The PDK used here is IHP SG13G2 with a modified .lib file: the timing, capacitance and power values were changed, while the .lef, .gds and wire RC files are unchanged. All results below are for the modified .lib, and differ from what the original PDK gives.

<file path="src/rtl/const_pkg.sv">
// rtl/const_pkg.sv - shared numeric constants for the memory arbiter
// Purpose: register width and default D-side streak limit.
// Ports: none (package).
package const_pkg;

  localparam int REG_WIDTH        = 32;
  localparam int D_STREAK_MAX_DEF = 4;

endpackage : const_pkg

</file>
<file path="src/rtl/enums_pkg.sv">
// rtl/enums_pkg.sv - shared enumerations for the memory arbiter
// Purpose: arbiter FSM state type.
// Ports: none (package).
package enums_pkg;

  typedef enum logic [1:0] {
    ARB_IDLE    = 2'd0,
    ARB_SERVE_I = 2'd1,
    ARB_SERVE_D = 2'd2
  } arb_state_e;

endpackage : enums_pkg

</file>
<file path="src/rtl/mem_arbiter.sv">
// rtl/mem_arbiter.sv - two-requester (fetch I / data D) single-port memory arbiter
// Purpose: grants one of I/D to a shared memory port, D preferred, with a
//          bounded D streak so a waiting I request is not starved.
// Ports:
//   clk, rst_n                        clock, async active-low reset
//   i_req/i_addr -> i_gnt/i_rvalid/i_rdata                fetch requester
//   d_req/d_we/d_addr/d_wdata -> d_gnt/d_rvalid/d_rdata   data requester
//   mem_req/mem_we/mem_addr/mem_wdata, mem_ack/mem_rdata  memory port
//   busy                              high while a transaction is in flight
module mem_arbiter
  import const_pkg::*;
  import enums_pkg::*;
#(
  parameter int ADDR_W       = REG_WIDTH,
  parameter int DATA_W       = REG_WIDTH,
  parameter int D_STREAK_MAX = D_STREAK_MAX_DEF
) (
  input  logic              clk,
  input  logic              rst_n,
  input  logic              i_req,
  input  logic [ADDR_W-1:0] i_addr,
  output logic              i_gnt,
  output logic              i_rvalid,
  output logic [DATA_W-1:0] i_rdata,
  input  logic              d_req,
  input  logic              d_we,
  input  logic [ADDR_W-1:0] d_addr,
  input  logic [DATA_W-1:0] d_wdata,
  output logic              d_gnt,
  output logic              d_rvalid,
  output logic [DATA_W-1:0] d_rdata,
  output logic              mem_req,
  output logic              mem_we,
  output logic [ADDR_W-1:0] mem_addr,
  output logic [DATA_W-1:0] mem_wdata,
  input  logic              mem_ack,
  input  logic [DATA_W-1:0] mem_rdata,
  output logic              busy
);

  localparam int SW = (D_STREAK_MAX < 1) ? 1 : $clog2(D_STREAK_MAX + 1);
  localparam logic [SW-1:0] STREAK_CAP = SW'(D_STREAK_MAX);

  arb_state_e        state_q;
  logic [SW-1:0]     streak_q;
  logic              i_gnt_q, d_gnt_q, i_rvalid_q, d_rvalid_q;
  logic              mem_req_q, mem_we_q, busy_q;
  logic [ADDR_W-1:0] mem_addr_q;
  logic [DATA_W-1:0] mem_wdata_q, i_rdata_q, d_rdata_q;

  // D wins unless I is also waiting and D has used up its streak allowance.
  logic pick_d, pick_i;
  assign pick_d = d_req && !(i_req && (streak_q == STREAK_CAP));
  assign pick_i = i_req && !pick_d;

  always_ff @(posedge clk or negedge rst_n) begin
    if (!rst_n) begin
      state_q     <= ARB_IDLE;
      streak_q    <= '0;
      i_gnt_q     <= 1'b0;
      d_gnt_q     <= 1'b0;
      i_rvalid_q  <= 1'b0;
      d_rvalid_q  <= 1'b0;
      mem_req_q   <= 1'b0;
      mem_we_q    <= 1'b0;
      busy_q      <= 1'b0;
      mem_addr_q  <= '0;
      mem_wdata_q <= '0;
      i_rdata_q   <= '0;
      d_rdata_q   <= '0;
    end else begin
      // Grant and rvalid are single-cycle pulses.
      i_gnt_q    <= 1'b0;
      d_gnt_q    <= 1'b0;
      i_rvalid_q <= 1'b0;
      d_rvalid_q <= 1'b0;
      case (state_q)
        ARB_IDLE: begin
          if (pick_d) begin
            state_q     <= ARB_SERVE_D;
            d_gnt_q     <= 1'b1;
            mem_req_q   <= 1'b1;
            busy_q      <= 1'b1;
            mem_we_q    <= d_we;
            mem_addr_q  <= d_addr;
            mem_wdata_q <= d_wdata;
            // Only D grants that make I wait count toward the streak.
            if (!i_req)
              streak_q <= '0;
            else if (streak_q != STREAK_CAP)
              streak_q <= streak_q + 1'b1;
          end else if (pick_i) begin
            state_q     <= ARB_SERVE_I;
            i_gnt_q     <= 1'b1;
            mem_req_q   <= 1'b1;
            busy_q      <= 1'b1;
            mem_we_q    <= 1'b0;
            mem_addr_q  <= i_addr;
            mem_wdata_q <= '0;
            streak_q    <= '0;
          end
        end
        ARB_SERVE_I, ARB_SERVE_D: begin
          // mem_* fields are left as-is after the ack; mem_req low marks them idle.
          if (mem_ack) begin
            state_q   <= ARB_IDLE;
            mem_req_q <= 1'b0;
            busy_q    <= 1'b0;
            if (state_q == ARB_SERVE_I) begin
              i_rvalid_q <= 1'b1;
              i_rdata_q  <= mem_rdata;
            end else begin
              d_rvalid_q <= 1'b1;
              d_rdata_q  <= mem_rdata;
            end
          end
        end
        default: begin
          state_q   <= ARB_IDLE;
          mem_req_q <= 1'b0;
          busy_q    <= 1'b0;
        end
      endcase
    end
  end

  assign i_gnt     = i_gnt_q;
  assign d_gnt     = d_gnt_q;
  assign i_rvalid  = i_rvalid_q;
  assign d_rvalid  = d_rvalid_q;
  assign i_rdata   = i_rdata_q;
  assign d_rdata   = d_rdata_q;
  assign mem_req   = mem_req_q;
  assign mem_we    = mem_we_q;
  assign mem_addr  = mem_addr_q;
  assign mem_wdata = mem_wdata_q;
  assign busy      = busy_q;

endmodule : mem_arbiter

</file>
<file path="config.mk">
export PLATFORM = ihp-sg13g2
export DESIGN_NAME = mem_arbiter
export DESIGN_NICKNAME = d
export VERILOG_FILES = /design/src/rtl/const_pkg.sv /design/src/rtl/enums_pkg.sv /design/src/rtl/mem_arbiter.sv
export SDC_FILE = /design/constraint.sdc
export NUM_CORES = 1
export LEC_CHECK = 0
export ABC_AREA = 1
export BUFFER_PORTS_ARGS = -buffer_cell sg13g2_buf_4
export CAP_MARGIN = 5
export CORE_AREA = 22 22 181 184
export CTS_BUF_LIST = sg13g2_buf_8
export CTS_CLUSTER_DIAMETER = 40
export CTS_CLUSTER_SIZE = 8
export DETAILED_ROUTE_END_ITERATION = 8
export DIE_AREA = 0 0 203 206
export GPL_TIMING_DRIVEN = 1
export LIB_FILES = /design/modified/sg13g2_stdcell_typ_1p20V_25C.lib
export PLACE_DENSITY = 0.78
export SETUP_SLACK_MARGIN = 0.15
export SYNTH_ARGS = -nofsm -noshare
export SYNTH_HDL_FRONTEND = slang
export SYNTH_SLANG_ARGS = --single-unit
</file>
<file path="constraint.sdc">
create_clock -name clk -period 1.1 [get_ports clk]
set_input_delay 0.275 -clock clk [delete_from_list [all_inputs] [get_ports clk]]
set_output_delay 0.275 -clock clk [all_outputs]
set_load 0.02 [all_outputs]
</file>
<file path="ihp-sg13g2_excerpts/config.mk">
# From ihp-sg13g2/config.mk (excerpt)
# A value set with ?= is a default, which the design's own settings replace.
export DONT_USE_CELLS += \
sg13g2_lgcp_1 \
sg13g2_sighold \
sg13g2_slgcp_1 \
sg13g2_dfrbp_2
export MIN_ROUTING_LAYER    ?= Metal2
export MAX_ROUTING_LAYER    ?= Metal5
</file>
<file path="ihp-sg13g2_excerpts/tech.lef">
# From ihp-sg13g2/lef/sg13g2_tech.lef (excerpt)
LAYER Metal2
  TYPE ROUTING ;
  DIRECTION VERTICAL ;
  PITCH 0.48 ;
  WIDTH 0.20 ;
END Metal2
LAYER Metal3
  TYPE ROUTING ;
  DIRECTION HORIZONTAL ;
  PITCH 0.42 ;
  WIDTH 0.20 ;
END Metal3
LAYER Metal4
  TYPE ROUTING ;
  DIRECTION VERTICAL ;
  PITCH 0.48 ;
  WIDTH 0.20 ;
END Metal4
LAYER Metal5
  TYPE ROUTING ;
  DIRECTION HORIZONTAL ;
  PITCH 0.42 ;
  WIDTH 0.20 ;
END Metal5
# From ihp-sg13g2/lef/sg13g2_stdcell.lef (excerpt)
SITE CoreSite
  CLASS CORE ;
  SIZE 0.48 BY 3.78 ;
END CoreSite
</file>
<file path="ihp-sg13g2_excerpts/setRC.tcl">
# From ihp-sg13g2/setRC.tcl (excerpt)
# kohm/um and pF/um, for estimates until the routed wires are extracted.
set_layer_rc -layer Metal2 -resistance 2.53519E-03 -capacitance 1.69121E-04
set_layer_rc -layer Metal3 -resistance 1.54329E-03 -capacitance 1.82832E-04
set_layer_rc -layer Metal4 -resistance 6.31424E-04 -capacitance 1.66454E-04
set_layer_rc -layer Metal5 -resistance 6.84051E-04 -capacitance 8.57431E-05
set_wire_rc -signal -resistance 2.07259E-03 -capacitance 1.73072E-04
set_wire_rc -clock -resistance 2.48603E-03 -capacitance 1.44812E-04
</file>
<file path="ihp-sg13g2_excerpts/modified/cells.lib">
/* modified .lib (not the original values) */
/* Excerpt of the modified library that the flow read. Cells: for some kinds of gate, the type with
   the most total area after synthesis of the first run. Some cells of the worst setup path after
   synthesis of the first run are included. Some of that path's arcs have their delay table, with
   only the index points near the path's slews and loads. Of an arc's conditions, only those that
   set its delay on the path are kept. Further tables are examples, with their first few index
   points only. Everything else is left out. */
/* /design/modified/sg13g2_stdcell_typ_1p20V_25C.lib (modified) */
library (sg13g2_stdcell_typ_1p20V_25C) {
  delay_model : table_lookup;
  capacitive_load_unit (1,pf);
  leakage_power_unit : "1pW";
  time_unit : "1ns";
  voltage_unit : "1V";
  nom_voltage : 1.2;
  power_lut_template (POWER_7x7ds1) {
    variable_1 : input_transition_time;
    variable_2 : total_output_net_capacitance;
  }
  lu_table_template (TIMING_DELAY_7x7ds1) {
    variable_1 : input_net_transition;
    variable_2 : total_output_net_capacitance;
  }
  power_lut_template (passive_POWER_7x1ds1) {
    variable_1 : input_transition_time;
  }
  cell (sg13g2_a21oi_1) {
    area : 9.072;
    cell_leakage_power : 100.74;
    pin (Y) {
      direction : "output";
      function : "!((A1*A2)+B1)";
      max_capacitance : 0.3;
      internal_power () {
        related_pin : "B1";
        rise_power (POWER_7x7ds1) {
          index_1 ("0.0186, 0.0966");
          index_2 ("0.001, 0.0234");
          values ( \
            "0.00337331, 0.00404636", \
            "0.0032839, 0.00367202" \
          );
        }
      }
    }
    pin (A1) {
      direction : "input";
      capacitance : 0.00415921;
    }
    pin (A2) {
      direction : "input";
      capacitance : 0.0042083;
    }
    pin (B1) {
      direction : "input";
      capacitance : 0.00397204;
    }
  }
  cell (sg13g2_a21oi_2) {
    area : 14.5152;
    pin (Y) {
      direction : "output";
      function : "!((A1*A2)+B1)";
      max_capacitance : 0.6;
      timing () {
        related_pin : "A1";
        timing_sense : negative_unate;
        timing_type : combinational;
        cell_fall (TIMING_DELAY_7x7ds1) {
          index_1 ("0.0186, 0.0966");
          index_2 ("0.001, 0.0468");
          values ( \
            "0.0292365, 0.108239", \
            "0.0516164, 0.142285" \
          );
        }
      }
    }
    pin (A1) {
      direction : "input";
      capacitance : 0.008022;
    }
    pin (A2) {
      direction : "input";
      capacitance : 0.00839079;
    }
    pin (B1) {
      direction : "input";
      capacitance : 0.00778335;
    }
  }
  cell (sg13g2_a22oi_1) {
    area : 10.8486;
    pin (Y) {
      direction : "output";
      function : "!((A1*A2)+(B1*B2))";
      max_capacitance : 0.3;
      timing () {
        related_pin : "B2";
        timing_sense : negative_unate;
        timing_type : combinational;
        when : "(A1 * !A2)";
        cell_rise (TIMING_DELAY_7x7ds1) {
          index_1 ("0.0186, 0.0966");
          index_2 ("0.001, 0.0234");
          values ( \
            "0.0395902, 0.146847", \
            "0.0621418, 0.175489" \
          );
        }
      }
    }
    pin (A1) {
      direction : "input";
      capacitance : 0.00428298;
    }
    pin (A2) {
      direction : "input";
      capacitance : 0.00427205;
    }
    pin (B1) {
      direction : "input";
      capacitance : 0.00419226;
    }
    pin (B2) {
      direction : "input";
      capacitance : 0.00416124;
    }
  }
  cell (sg13g2_buf_16) {
    area : 45.36;
    pin (X) {
      direction : "output";
      function : "A";
      max_capacitance : 4.8;
      timing () {
        related_pin : "A";
        timing_sense : positive_unate;
        timing_type : combinational;
        cell_fall (TIMING_DELAY_7x7ds1) {
          index_1 ("0.0186, 0.0966");
          index_2 ("0.001, 0.3744, 0.624");
          values ( \
            "0.0934219, 0.191749, 0.244662", \
            "0.148232, 0.248474, 0.301257" \
          );
        }
      }
    }
    pin (A) {
      direction : "input";
      capacitance : 0.0208009;
    }
  }
  cell (sg13g2_buf_8) {
    area : 23.5872;
    cell_leakage_power : 554.152;
    pin (X) {
      direction : "output";
      function : "A";
      max_capacitance : 2.4;
    }
    pin (A) {
      direction : "input";
      capacitance : 0.0104503;
    }
  }
  cell (sg13g2_dfrbpq_1) {
    area : 48.9888;
    cell_leakage_power : 439.044;
    pin (Q) {
      direction : "output";
      function : "IQ";
      max_capacitance : 0.3;
      timing () {
        related_pin : "CLK";
        timing_sense : non_unate;
        timing_type : rising_edge;
        cell_rise (TIMING_DELAY_7x7ds1) {
          index_1 ("0.0186, 0.0966");
          index_2 ("0.001, 0.0234");
          values ( \
            "0.228216, 0.323472", \
            "0.283069, 0.379165" \
          );
        }
      }
    }
    pin (CLK) {
      direction : "input";
      capacitance : 0.00265889;
      internal_power () {
        rise_power (passive_POWER_7x1ds1) {
          index_1 ("0.0186, 0.0966");
          values ( \
            "0.0174539, 0.0168436" \
          );
        }
      }
    }
    pin (D) {
      direction : "input";
      capacitance : 0.00136284;
    }
    pin (RESET_B) {
      direction : "input";
      capacitance : 0.00488319;
    }
    ff (IQ,IQN) {
      clear : "RESET_B'";
      clocked_on : "CLK";
      next_state : "D";
    }
  }
  cell (sg13g2_inv_1) {
    area : 5.4432;
    cell_leakage_power : 42.8422;
    pin (Y) {
      direction : "output";
      function : "!(A)";
      max_capacitance : 0.3;
    }
    pin (A) {
      direction : "input";
      capacitance : 0.00344094;
    }
  }
  cell (sg13g2_inv_2) {
    area : 7.2576;
    pin (Y) {
      direction : "output";
      function : "!(A)";
      max_capacitance : 0.6;
      timing () {
        related_pin : "A";
        timing_sense : negative_unate;
        timing_type : combinational;
        cell_fall (TIMING_DELAY_7x7ds1) {
          index_1 ("0.0186, 0.0966");
          index_2 ("0.001, 0.0468, 0.078");
          values ( \
            "0.0212824, 0.0881503, 0.130572", \
            "0.0420883, 0.144216, 0.190699" \
          );
        }
      }
    }
    pin (A) {
      direction : "input";
      capacitance : 0.00680986;
    }
  }
  cell (sg13g2_nand2_1) {
    area : 7.2576;
    cell_leakage_power : 82.0581;
    pin (Y) {
      direction : "output";
      function : "!(A*B)";
      max_capacitance : 0.3;
    }
    pin (A) {
      direction : "input";
      capacitance : 0.00274163;
    }
    pin (B) {
      direction : "input";
      capacitance : 0.00282921;
    }
  }
  cell (sg13g2_nand2_2) {
    area : 10.8864;
    pin (Y) {
      direction : "output";
      function : "!(A*B)";
      max_capacitance : 0.6;
      timing () {
        related_pin : "A";
        timing_sense : negative_unate;
        timing_type : combinational;
        cell_rise (TIMING_DELAY_7x7ds1) {
          index_1 ("0.0186, 0.0966");
          index_2 ("0.001, 0.0468");
          values ( \
            "0.0206492, 0.08756", \
            "0.0393616, 0.130646" \
          );
        }
      }
    }
    pin (A) {
      direction : "input";
      capacitance : 0.00531204;
    }
    pin (B) {
      direction : "input";
      capacitance : 0.00542747;
    }
  }
  cell (sg13g2_nor2_1) {
    area : 7.2576;
    cell_leakage_power : 57.2172;
    pin (Y) {
      direction : "output";
      function : "!(A+B)";
      max_capacitance : 0.3;
      internal_power () {
        related_pin : "B";
        rise_power (POWER_7x7ds1) {
          index_1 ("0.0186, 0.0966, 0.174");
          index_2 ("0.001, 0.0234");
          values ( \
            "0.00416524, 0.0049443", \
            "0.00400969, 0.00447199", \
            "0.00429702, 0.00443075" \
          );
        }
      }
    }
    pin (A) {
      direction : "input";
      capacitance : 0.00383126;
    }
    pin (B) {
      direction : "input";
      capacitance : 0.00367802;
    }
  }
  cell (sg13g2_nor2b_2) {
    area : 12.7008;
    pin (Y) {
      direction : "output";
      function : "!(A+!B_N)";
      max_capacitance : 0.6;
      timing () {
        related_pin : "A";
        timing_sense : negative_unate;
        timing_type : combinational;
        cell_rise (TIMING_DELAY_7x7ds1) {
          index_1 ("0.0186, 0.0966");
          index_2 ("0.001, 0.0468, 0.078");
          values ( \
            "0.0258064, 0.140211, 0.215957", \
            "0.0430965, 0.169884, 0.245748" \
          );
        }
      }
    }
    pin (A) {
      direction : "input";
      capacitance : 0.00714628;
    }
    pin (B_N) {
      direction : "input";
      capacitance : 0.00337739;
    }
  }
  cell (sg13g2_o21ai_1) {
    area : 9.072;
    cell_leakage_power : 143.103;
    pin (Y) {
      direction : "output";
      function : "!((A1+A2)*B1)";
      max_capacitance : 0.3;
      timing () {
        related_pin : "A1";
        timing_sense : negative_unate;
        timing_type : combinational;
        cell_rise (TIMING_DELAY_7x7ds1) {
          index_1 ("0.0186, 0.0966");
          index_2 ("0.001, 0.0234");
          values ( \
            "0.0882308, 0.295188", \
            "0.12586, 0.337962" \
          );
        }
      }
    }
    pin (A1) {
      direction : "input";
      capacitance : 0.003911;
    }
    pin (A2) {
      direction : "input";
      capacitance : 0.0038751;
    }
    pin (B1) {
      direction : "input";
      capacitance : 0.00372317;
    }
  }
  cell (sg13g2_xnor2_1) {
    area : 14.5152;
    cell_leakage_power : 181.133;
    pin (Y) {
      direction : "output";
      function : "!(A^B)";
      max_capacitance : 0.3;
      timing () {
        related_pin : "A";
        timing_sense : non_unate;
        timing_type : combinational;
        cell_rise (TIMING_DELAY_7x7ds1) {
          index_1 ("0.0186, 0.0966");
          index_2 ("0.001, 0.0234, 0.039");
          values ( \
            "0.0598357, 0.205057, 0.303982", \
            "0.0901316, 0.240441, 0.339767" \
          );
        }
      }
    }
    pin (A) {
      direction : "input";
      capacitance : 0.00618397;
    }
    pin (B) {
      direction : "input";
      capacitance : 0.00559714;
    }
  }
}
</file>
# results with the modified .lib
## Word level (Yosys, flattened, before mapping)

Cells that the tools add are included.
W data, S select, Z words.

| word-level totals | value |
|---|---|
| register bits | 139 |
| output and inout port bits | 135 |
| logic and storage cells | 63 |

| operators by class | value |
|---|---|
| add/subtract/negate cells | 1 |
| eq/ne operators | 7 |
| mux-type cells | 29 |
| bitwise gates (word level) | 1 |
| reduce and logical (&&, ||, !) cells | 13 |

Operator list:

| cell | count |
|---|---|
| $mux W32 | 4 |
| $mux W1 | 16 |
| $mux W3 | 4 |
| $reduce_and A3 Y1 | 3 |
| $mux W2 | 3 |
| $ne A3 B3 Y1 const B | 2 |
| $pmux W2 S2 | 1 |
| $reduce_and A2 Y1 | 2 |
| $add A3 B1 Y3 const B | 1 |
| $eq A3 B3 Y1 const B | 1 |
| $logic_and A1 B1 Y1 | 3 |
| $ne A3 B2 Y1 const B | 1 |
| $eq A2 B1 Y1 const B | 1 |
| $eq A2 B2 Y1 const B | 1 |
| $logic_not A1 Y1 | 2 |
| $logic_not A2 Y1 | 1 |
| $ne A2 B2 Y1 const B | 1 |
| $pmux W1 S2 | 1 |
| $reduce_bool A2 Y1 | 1 |
| $reduce_or A2 Y1 | 1 |
| $not A1 Y1 | 1 |

## Depth between registers and ports, before layout

Gate-level depths: netlist of the first run.

| depth | value |
|---|---|
| word-level depth | 9 |
| gate-level depth with buffers | 10 |

## Least setup slack after synthesis of the first run

Ideal clock, no wire load.

| timing | value |
|---|---|
| kind | register to register |
| start point | reg streak_q[2] |
| end point | reg streak_q[0] |
| library setup time | 0.181 ns |
| data arrival time | 0.989 ns |
| data required time | 0.919 ns |
| path slack | -0.070 ns |
| cell stages (with the launch flop) | 10 |
| path buffers | 3 |
| period minus slack after synthesis | 1.170 ns |
| cell sequence | dfrbpq_1 > inv_2 > nor2b_2 > nand2_2 > nand2_2 > a21oi_2 > buf_16 > buf_16 > buf_16 > a22oi_1 |

| on the way | value |
|---|---|
| word-level cells in the longest chain between the ends | 8 |

RTL lines:

| what | line | RTL |
|---|---|---|
| start, declared | mem_arbiter.sv:45 | `logic [SW-1:0] streak_q;` |
| start signal, assigned | mem_arbiter.sv:91 | `streak_q <= streak_q + 1'b1;` |
| $eq A3 B3 Y1 | mem_arbiter.sv:53 | `assign pick_d = d_req && !(i_req && (streak_q == STREAK_CAP));` |
| $logic_and A1 B1 Y1 | mem_arbiter.sv:53 |  |
| $logic_not A1 Y1 | mem_arbiter.sv:53 |  |
| $logic_and A1 B1 Y1 | mem_arbiter.sv:53 |  |
| $logic_not A1 Y1 | mem_arbiter.sv:54 | `assign pick_i = i_req && !pick_d;` |
| $logic_and A1 B1 Y1 | mem_arbiter.sv:54 |  |
| $reduce_bool A2 Y1 (no line) | n/a |  |
| $reduce_and A3 Y1 (no line) | n/a |  |

Parallel ways exist; a longest one is shown, timed or not.
A chain may end at the register's enable or synchronous reset.

## Final worst setup path of the first run

| timing | value |
|---|---|
| start point | reg state_q[0] |
| end point | reg mem_wdata_q[0], in the netlist mem_wdata[0] |

| on the way | value |
|---|---|
| word-level cells in the longest chain between the ends | 2 |

RTL lines:

| what | line | RTL |
|---|---|---|
| start, declared | mem_arbiter.sv:44 | `arb_state_e state_q;` |
| start signal, assigned | mem_arbiter.sv:58 | `state_q <= ARB_IDLE;` |
| start signal, assigned | mem_arbiter.sv:80 | `state_q <= ARB_SERVE_D;` |
| start signal, assigned | mem_arbiter.sv:93 | `state_q <= ARB_SERVE_I;` |
| $logic_not A2 Y1 | mem_arbiter.sv:77 | `case (state_q)` |
| $reduce_and A2 Y1 (no line) | n/a |  |
| end signal, assigned | mem_arbiter.sv:86 | `mem_wdata_q <= d_wdata;` |
| end, declared | mem_arbiter.sv:49 | `logic [DATA_W-1:0] mem_wdata_q, i_rdata_q, d_rdata_q;` |

No other way between the ends.

## The excerpt's cells in the synthesized netlist of the first run

Cells by type:

| library cell | count | area (um^2) |
|---|---|---|
| dfrbpq_1 | 139 | 6809.4 |
| a21oi_1 | 111 | 1007.0 |
| nor2_1 | 134 | 972.5 |
| buf_8 | 19 | 448.2 |
| inv_1 | 71 | 386.5 |
| a21oi_2 | 21 | 304.8 |
| buf_16 | 4 | 181.4 |
| nand2_1 | 15 | 108.9 |
| nand2_2 | 2 | 21.8 |
| inv_2 | 2 | 14.5 |
| xnor2_1 | 1 | 14.5 |
| nor2b_2 | 1 | 12.7 |
| a22oi_1 | 1 | 10.8 |
| o21ai_1 | 1 | 9.1 |
| types not in the excerpt (7) | 115 | 1072.3 |
| all cells | 637 | 11374.4 |

## Cell delays on the worst setup path before layout of the first run

Ideal clock, no wire load.

| start of the path | value |
|---|---|
| kind | register to register |
| clock arrival at the launching flip-flop | 0.0000 ns |

Arcs:

| library cell | timing arc | transitions | slew at the input (ns) | load (pF) | cell delay (ns) | output arrival (ns) |
|---|---|---|---|---|---|---|
| dfrbpq_1 | CLK->Q | rise->rise | 0.0000 | 0.0069 | 0.2403 | 0.2403 |
| inv_2 | A->Y | rise->fall | 0.0583 | 0.0170 | 0.0614 | 0.3017 |
| nor2b_2 | A->Y | fall->rise | 0.0470 | 0.0134 | 0.0642 | 0.3659 |
| nand2_2 | A->Y | rise->fall | 0.0643 | 0.0052 | 0.0509 | 0.4168 |
| nand2_2 | A->Y | fall->rise | 0.0370 | 0.0135 | 0.0449 | 0.4617 |
| a21oi_2 | A1->Y | rise->fall | 0.0408 | 0.0204 | 0.0706 | 0.5322 |
| buf_16 | A->X | fall->fall | 0.0678 | 0.0686 | 0.1460 | 0.6782 |
| buf_16 | A->X | fall->fall | 0.0447 | 0.0696 | 0.1299 | 0.8082 |
| buf_16 | A->X | fall->fall | 0.0439 | 0.0783 | 0.1317 | 0.9398 |
| a22oi_1 | B2->Y | fall->rise | 0.0462 | 0.0014 | 0.0493 | 0.9891 |

| end of the path | value |
|---|---|
| data arrival time | 0.9891 ns |
| data required time | 0.9192 ns |
| path slack | -0.0699 ns |

# results with the modified .lib
==> results.cfg, run 1 <==
[detailed_routing]
wl_metal4_mm = 5.046
drc = 0
drt-total-wl_mm = 49.56
dr_total_vias = 7851
drtIter0Drc = 773
top_layer = Metal5
dr_wl_metal3_mm = 18.09
metal2_length_mm = 26.35
first_pass_iters = 5
vias_per_cell = 6.296
antenna_left = 0
routedWlPerCell_um = 39.74

[timing]
max_freq_mhz = 667.3
worst_slack_ns = -0.3986
hold_violations = 0
setup_violations = 274
tns_ns = -52.90
skew_ns = 0.01197
fin_crit_sh_pct = 136.2
rsz0062_at_grt = true
worst_slew_pin_slew_ns = 0.2792
final_max_slew_viol_count = 0
drv_fanout = 1
max_slew_margin_pct = 88.86
fin_crit_ns = 1.499

[cells_and_area]
antennaDiodeCount = 0
final_core_util_pct = 92.11
syn2layout_area_growth_pct = 104.3
stdcell_area_sq_um = 23230
fin_nets = 1372
drive_above_1_share_pct = 63.99

[logic_synthesis]
synth_seq_area_share_pct = 59.87
syn_inst = 637
synth_nets = 771
synth_commonest_cells = dfrbpq_1, nor2_1, a21oi_1, nor2b_1, inv_1
yosys.area.top_type_share_pct = 59.87
synthTopCellsByArea = dfrbpq_1, a21oi_1, nor2_1
synth_area_sq_um = 11370
yosysMostFrequentCell = dfrbpq_1
yosysWarnings = 1
ys.flop_type = dfrbpq_1
synth_largest_area_cell = dfrbpq_1
syn_avg_cell_area_sq_um = 17.86
ys_seq_elements = 139
yosys.cell_types.count = 21

[floorplanning]
start_util_pct = 45.09
coreArea_sq_um = 25220
pin_count = 269
die_h_um = 206
die_area_sq_um = 41820
num_rows = 42
n_tap_cell = 0
die_w_um = 203

[global_routing]
grt_max_degree = 17
grt_pass1_vias = 6895
track_usage_pct = 12.24
grt_pass1_wl_mm = 56.54
grt-ovfl-total = 0
antenna_found_initial = 0

[power]
p_leak_nw = 437.3
ir_worst_vdd_mv = 33.20
p_per_area_nw_per_um2 = 2032

[cts]
clkSlewWorstSetupHoldPaths_ns = 0.05
clock_latency_ns = 0.52
clock_sinks = 139
clk_path_buf_depth = 3
cts_tree = done
cts_buffers = 49
htree_num_levels = 5
ctsRootBufferMaster = buf_8

[status]
violations = max-fanout violations, negative setup slack
status = complete, but fails checks

[worst_setup_path]
reg2reg_depth = 8
ff2ff_setup_slack_ns = -0.40
slowest_stage = dfrbpq_2
start_kind = flop
r2r-end = mem_wdata[0]
path_cells = nor2_2, inv_1, a21oi_2, buf_16, buf_16, nor2b_1, nor2_1, inv_1
crit_buf_inv = 4
crit_family = buffers and inverters
crit_path_max_fanout = 6
timing.rr.start = state_q[0]
critical_path_depth = 8
crit_arrival_ns = 1.83
cp-end-kind = flop
crit_type = flop to flop
slowest_delay_ns = 0.31
required_ns = 1.43

[placed_design]
place.gp.congestion = 0.6065
numPortBuffers = 268
dpl.hpwl_mm = 22.85
placed_area_sq_um = 16520

[worst_hold_path]
hold_class = input port to flop
min_from = d_addr[25]
holdPathEnd = mem_addr[25]
hold_depth = 3

[flow_run]
max-cap-violations = 0
cell families (layout without fill, tap and decap cells):
| group | Yosys count | after routing | share of synthesized area [%] |
|---|---|---|---|
| AO/OA/AOI/OAI | 134 | 134 | 11.71 |
| buffers and inverters | 110 | 720 | 10.40 |
| flip-flops | 139 | 139 | 59.87 |
| XOR/XNOR | 1 | 1 | 0.1276 |
| AND/OR/NAND/NOR | 253 | 253 | 17.90 |
repair_timing:
action	CTS	global route
setup buffers	83	77
pin swaps	5	26
hold endpoints to repair	61	8
resized for setup	369	161
hold buffers	41	8
setup endpoints to repair	274	282
layer usage:
metal	vias up	GRT usage (%)
Metal2	3866	34.13
Metal1	3336	-
Metal3	628	16.64
Metal4	21	0.4182
Metal5	-	0
tightest hold or removal path, cell delays in order:
cell     delay (ns)
buf_4          0.08
a21oi_1        0.09
a21oi_2        0.05
metrics by stage:
step	total power, W	cells	worst slack (ns)	hold WS [ns]
final	0.04722	1247	-0.3986	0.01248
after global routing	0.04819	1247	-0.4398	-0.02725
after CTS	0.04291	1163	-0.1959	0.0003505
after detailed placement	0.02883	979	-0.3825	0.3908
after global placement	0.02865	978	-0.2723	0.3861
after floorplan	0.02322	637	-0.06924	0.3860
report_power, final:
part | total [W] | switching [W] | internal [W]
clock | 0.00718 | 0.00196 | 0.00522
combinational | 0.0216 | 0.00703 | 0.0146
sequential | 0.0184 | 0.00177 | 0.0167
total | 0.0472 | 0.0108 | 0.0365
layout by cell type, fill, tap and decap left out, types with 49 or more instances in the layout:
| master | instances |
|---|---|
| a21oi_1 | 52 |
| a21oi_2 | 80 |
| buf_1 | 164 |
| buf_4 | 134 |
| buf_8 | 226 |
| dfrbpq_2 | 138 |
| dlygate4sd3_1 | 49 |
| inv_1 | 71 |
| nor2_2 | 95 |
| nor2b_1 | 59 |
sequential cells by signal, summed over array words and instances, names as in the netlist:
register,flops
mem_wdata,32
mem_addr,32
d_rdata,32
busy,1
i_rdata,32
state_q,2
mem_we,1
streak_q,3
i_rvalid,1
d_rvalid,1
d_gnt,1
i_gnt,1
worst max path at each step:
stage | from | to | slack (ns)
3_3_place_gp | i_req | mem_addr[18] | -0.27
6_report | state_q[0] | mem_wdata[0] | -0.40
4_1_cts | busy | busy | -0.20
3_5_place_dp | rst_n | mem_addr[16] | -0.38
2_1_floorplan | streak_q[2] | streak_q[0] | -0.07
5_1_grt | state_q[0] | mem_addr[8] | -0.44
cell type report:
type | instances | area (sq um)
clock buffer | 49 | 1156
clock inverter | 11 | 59.88
fill | 446 | 1990
inverter | 73 | 457.2
multi-input combinational | 388 | 4222
sequential | 139 | 7060
timing repair buffer | 587 | 10280
Power figures use the tool's default switching activity.
==> run 2, diff against run 1 <==
- ABC_AREA: 1 -> not set
- CORE_AREA: 22 22 181 184 -> 22 22 177 180
- DIE_AREA: 0 0 203 206 -> 0 0 199 202
# results with the modified .lib
==> results.cfg, run 2 <==
[cells_and_area]
final_cells = 1114
drive_above_1_share_pct = 54.22
fillers = 440
fin_nets = 1239
seqCellArea_sq_um = 7062
antennaDiodeCount = 0
syn2layout_area_growth_pct = 109.6
final_common_cell = buf_8
final_cell_mix = buf_8, buf_1, dfrbpq_2
multi_input_area_sq_um = 3571

[worst_setup_path]
start_kind = flop
crit_type = flop to flop
crit_arrival_ns = 1.86
cp-end-kind = flop
required_ns = 1.40
crit_path_max_fanout = 8

[floorplanning]
num_rows = 41
pin_count = 269
die_h_um = 202
coreArea_sq_um = 23950
die_area_sq_um = 40200
start_util_pct = 44.07
die_w_um = 199
n_tap_cell = 0

[flow_run]
max-cap-violations = 0

[global_routing]
grt-ovfl-total = 0
antenna_found_initial = 0
track_usage_pct = 13.37
grt_max_degree = 17
grt_pass1_wl_mm = 58.87
grt_pass1_vias = 6656

[status]
violations = max-fanout violations, negative setup slack
status = complete, but fails checks

[detailed_routing]
dr_total_vias = 7251
drc = 0
drtIter0Drc = 795
routedWlPerCell_um = 44.32
first_pass_iters = 5
vias_per_cell = 6.509
antenna_left = 0
drt-total-wl_mm = 49.38

[logic_synthesis]
syn_inst = 472
yosys.cell_types.count = 20
ys_seq_elements = 139
synthTopCellsByArea = dfrbpq_1, mux2_1, nor2_1
yosysWarnings = 1
synth_largest_area_cell = dfrbpq_1
synth_area_sq_um = 10560
synth_compound_area_share_pct = 9.299
synth-xor-area-share_pct = 0
synthMuxAreaShare_pct = 11.34
ys.flop_type = dfrbpq_1
synth_comb_area_leader = multiplexers
synth_commonest_cells = dfrbpq_1, nor2_1, mux2_1, nor2b_1, a21o_1
synth_nets = 606
yosys.area_share.simple_pct = 11.33
synth_seq_area_share_pct = 64.51
syn_avg_cell_area_sq_um = 22.36
yosysMostFrequentCell = dfrbpq_1
yosys.area.top_type_share_pct = 64.51

[cts]
htree_num_levels = 5
clk_path_buf_depth = 3
cts_buffers = 49
cts_tree = done
clock_latency_ns = 0.53
clock_sinks = 139
ctsRootBufferMaster = buf_8
clkSlewWorstSetupHoldPaths_ns = 0.05

[power]
ir_worst_vdd_mv = 22.66
switching_share_pct = 21.65
p_sw_w = 0.009944
p_leak_nw = 410.3
clock_power_share_pct = 15.8
p_per_area_nw_per_um2 = 2076
seq_power_share_pct = 39.6
totalPowerFinal_w = 0.04593
intPower_w = 0.03598
p_comb_share_pct = 44.6

[placed_design]
numPortBuffers = 268
dpl.hpwl_mm = 23.27
place_inst = 820
place_ws_ns = -0.6474
place.gp.congestion = 0.6201

[timing]
rsz0062_at_grt = true
setup_violations = 274
tns_ns = -64.85
drv_fanout = 1
worst_slew_pin_slew_ns = 0.2988
max_slew_margin_pct = 88.08
skew_ns = 0.02079
fin_crit_sh_pct = 141.7
final_max_slew_viol_count = 0
worst_slack_ns = -0.4587
fin_crit_ns = 1.559
max_freq_mhz = 641.5
hold_violations = 0

[worst_hold_path]
hold_class = input port to flop
-- run 2: per-stage QoR --
stage	util [%]	cell area, sq um	hold slack (ns)
2_1_floorplan	-	10900	0.3986
3_3_place_gp	65.13	15600	0.3928
3_5_place_dp	65.22	15620	0.3995
4_1_cts	87.11	20870	0.0001893
5_1_grt	92.35	22120	0.005117
6_report	92.35	22120	0.04059
-- run 2: cell families (layout without fill, tap and decap cells) --
| logic type | after synthesis | count (layout) |
|---|---|---|
| simple gates | 151 | 151 |
| compound gates | 75 | 75 |
| buf+inv | 41 | 683 |
| mux | 66 | 66 |
| flops | 139 | 139 |
-- run 2: repair_timing --
item                       in CTS  in global routing
cloned                          0                  0
hold buffers                   75                 12
pin swaps                      29                 20
setup endpoints to repair     274                274
hold endpoints to repair       61                 11
gates resized for setup       355                 70
setup buffers                  84                 64
-- run 2: final cells by class --
type | count | share of cell area, %
Inverter | 6 | 0.1804
Clock buffer | 49 | 5.225
Clock inverter | 11 | 0.2707
Multi-Input combinational cell | 292 | 16.14
Sequential cell | 139 | 31.92
Timing Repair Buffer | 617 | 46.26
-- run 2: worst paths after layout --
check	cells after the start	slack, ns	end	startpoint
worst max register to register	7	-0.46	mem_addr[6]	state_q[0]
worst max-delay path	7	-0.46	mem_addr[6]	state_q[0]
worst min register to register	2	0.46	mem_wdata[16]	mem_wdata[16]
worst min-delay path	2	0.04	i_rdata[3]	mem_rdata[3]
min in group asynchronous	2	0.33	i_rdata[3]	rst_n
max in group asynchronous	3	0.28	mem_addr[12]	rst_n
-- run 2: layer usage --
layer	vias to the layer above	wire (um)	GRT usage (%)
Metal1	3041	-	-
Metal5	-	72	0
Metal3	508	17430	17.09
Metal2	3692	26920	37.76
Metal4	10	4957	0.9344
-- run 2: power by group through the flow --
stage               clock network (W)  logic [W]  registers (W)
floorplan                           0    0.00434         0.0179
global placement                    0     0.0109         0.0169
detailed placement                  0     0.0112         0.0170
CTS                           0.00702     0.0174         0.0179
global route                  0.00749     0.0210         0.0183
finish                        0.00726     0.0205         0.0182
-- run 2: worst max-delay path, stage by stage (launching register included) --
cell      delay (ns)
dfrbpq_2        0.29
or2_1           0.26
nor2_2          0.17
buf_8           0.21
buf_16          0.14
buf_16          0.12
nor2_2          0.03
a221oi_1        0.11
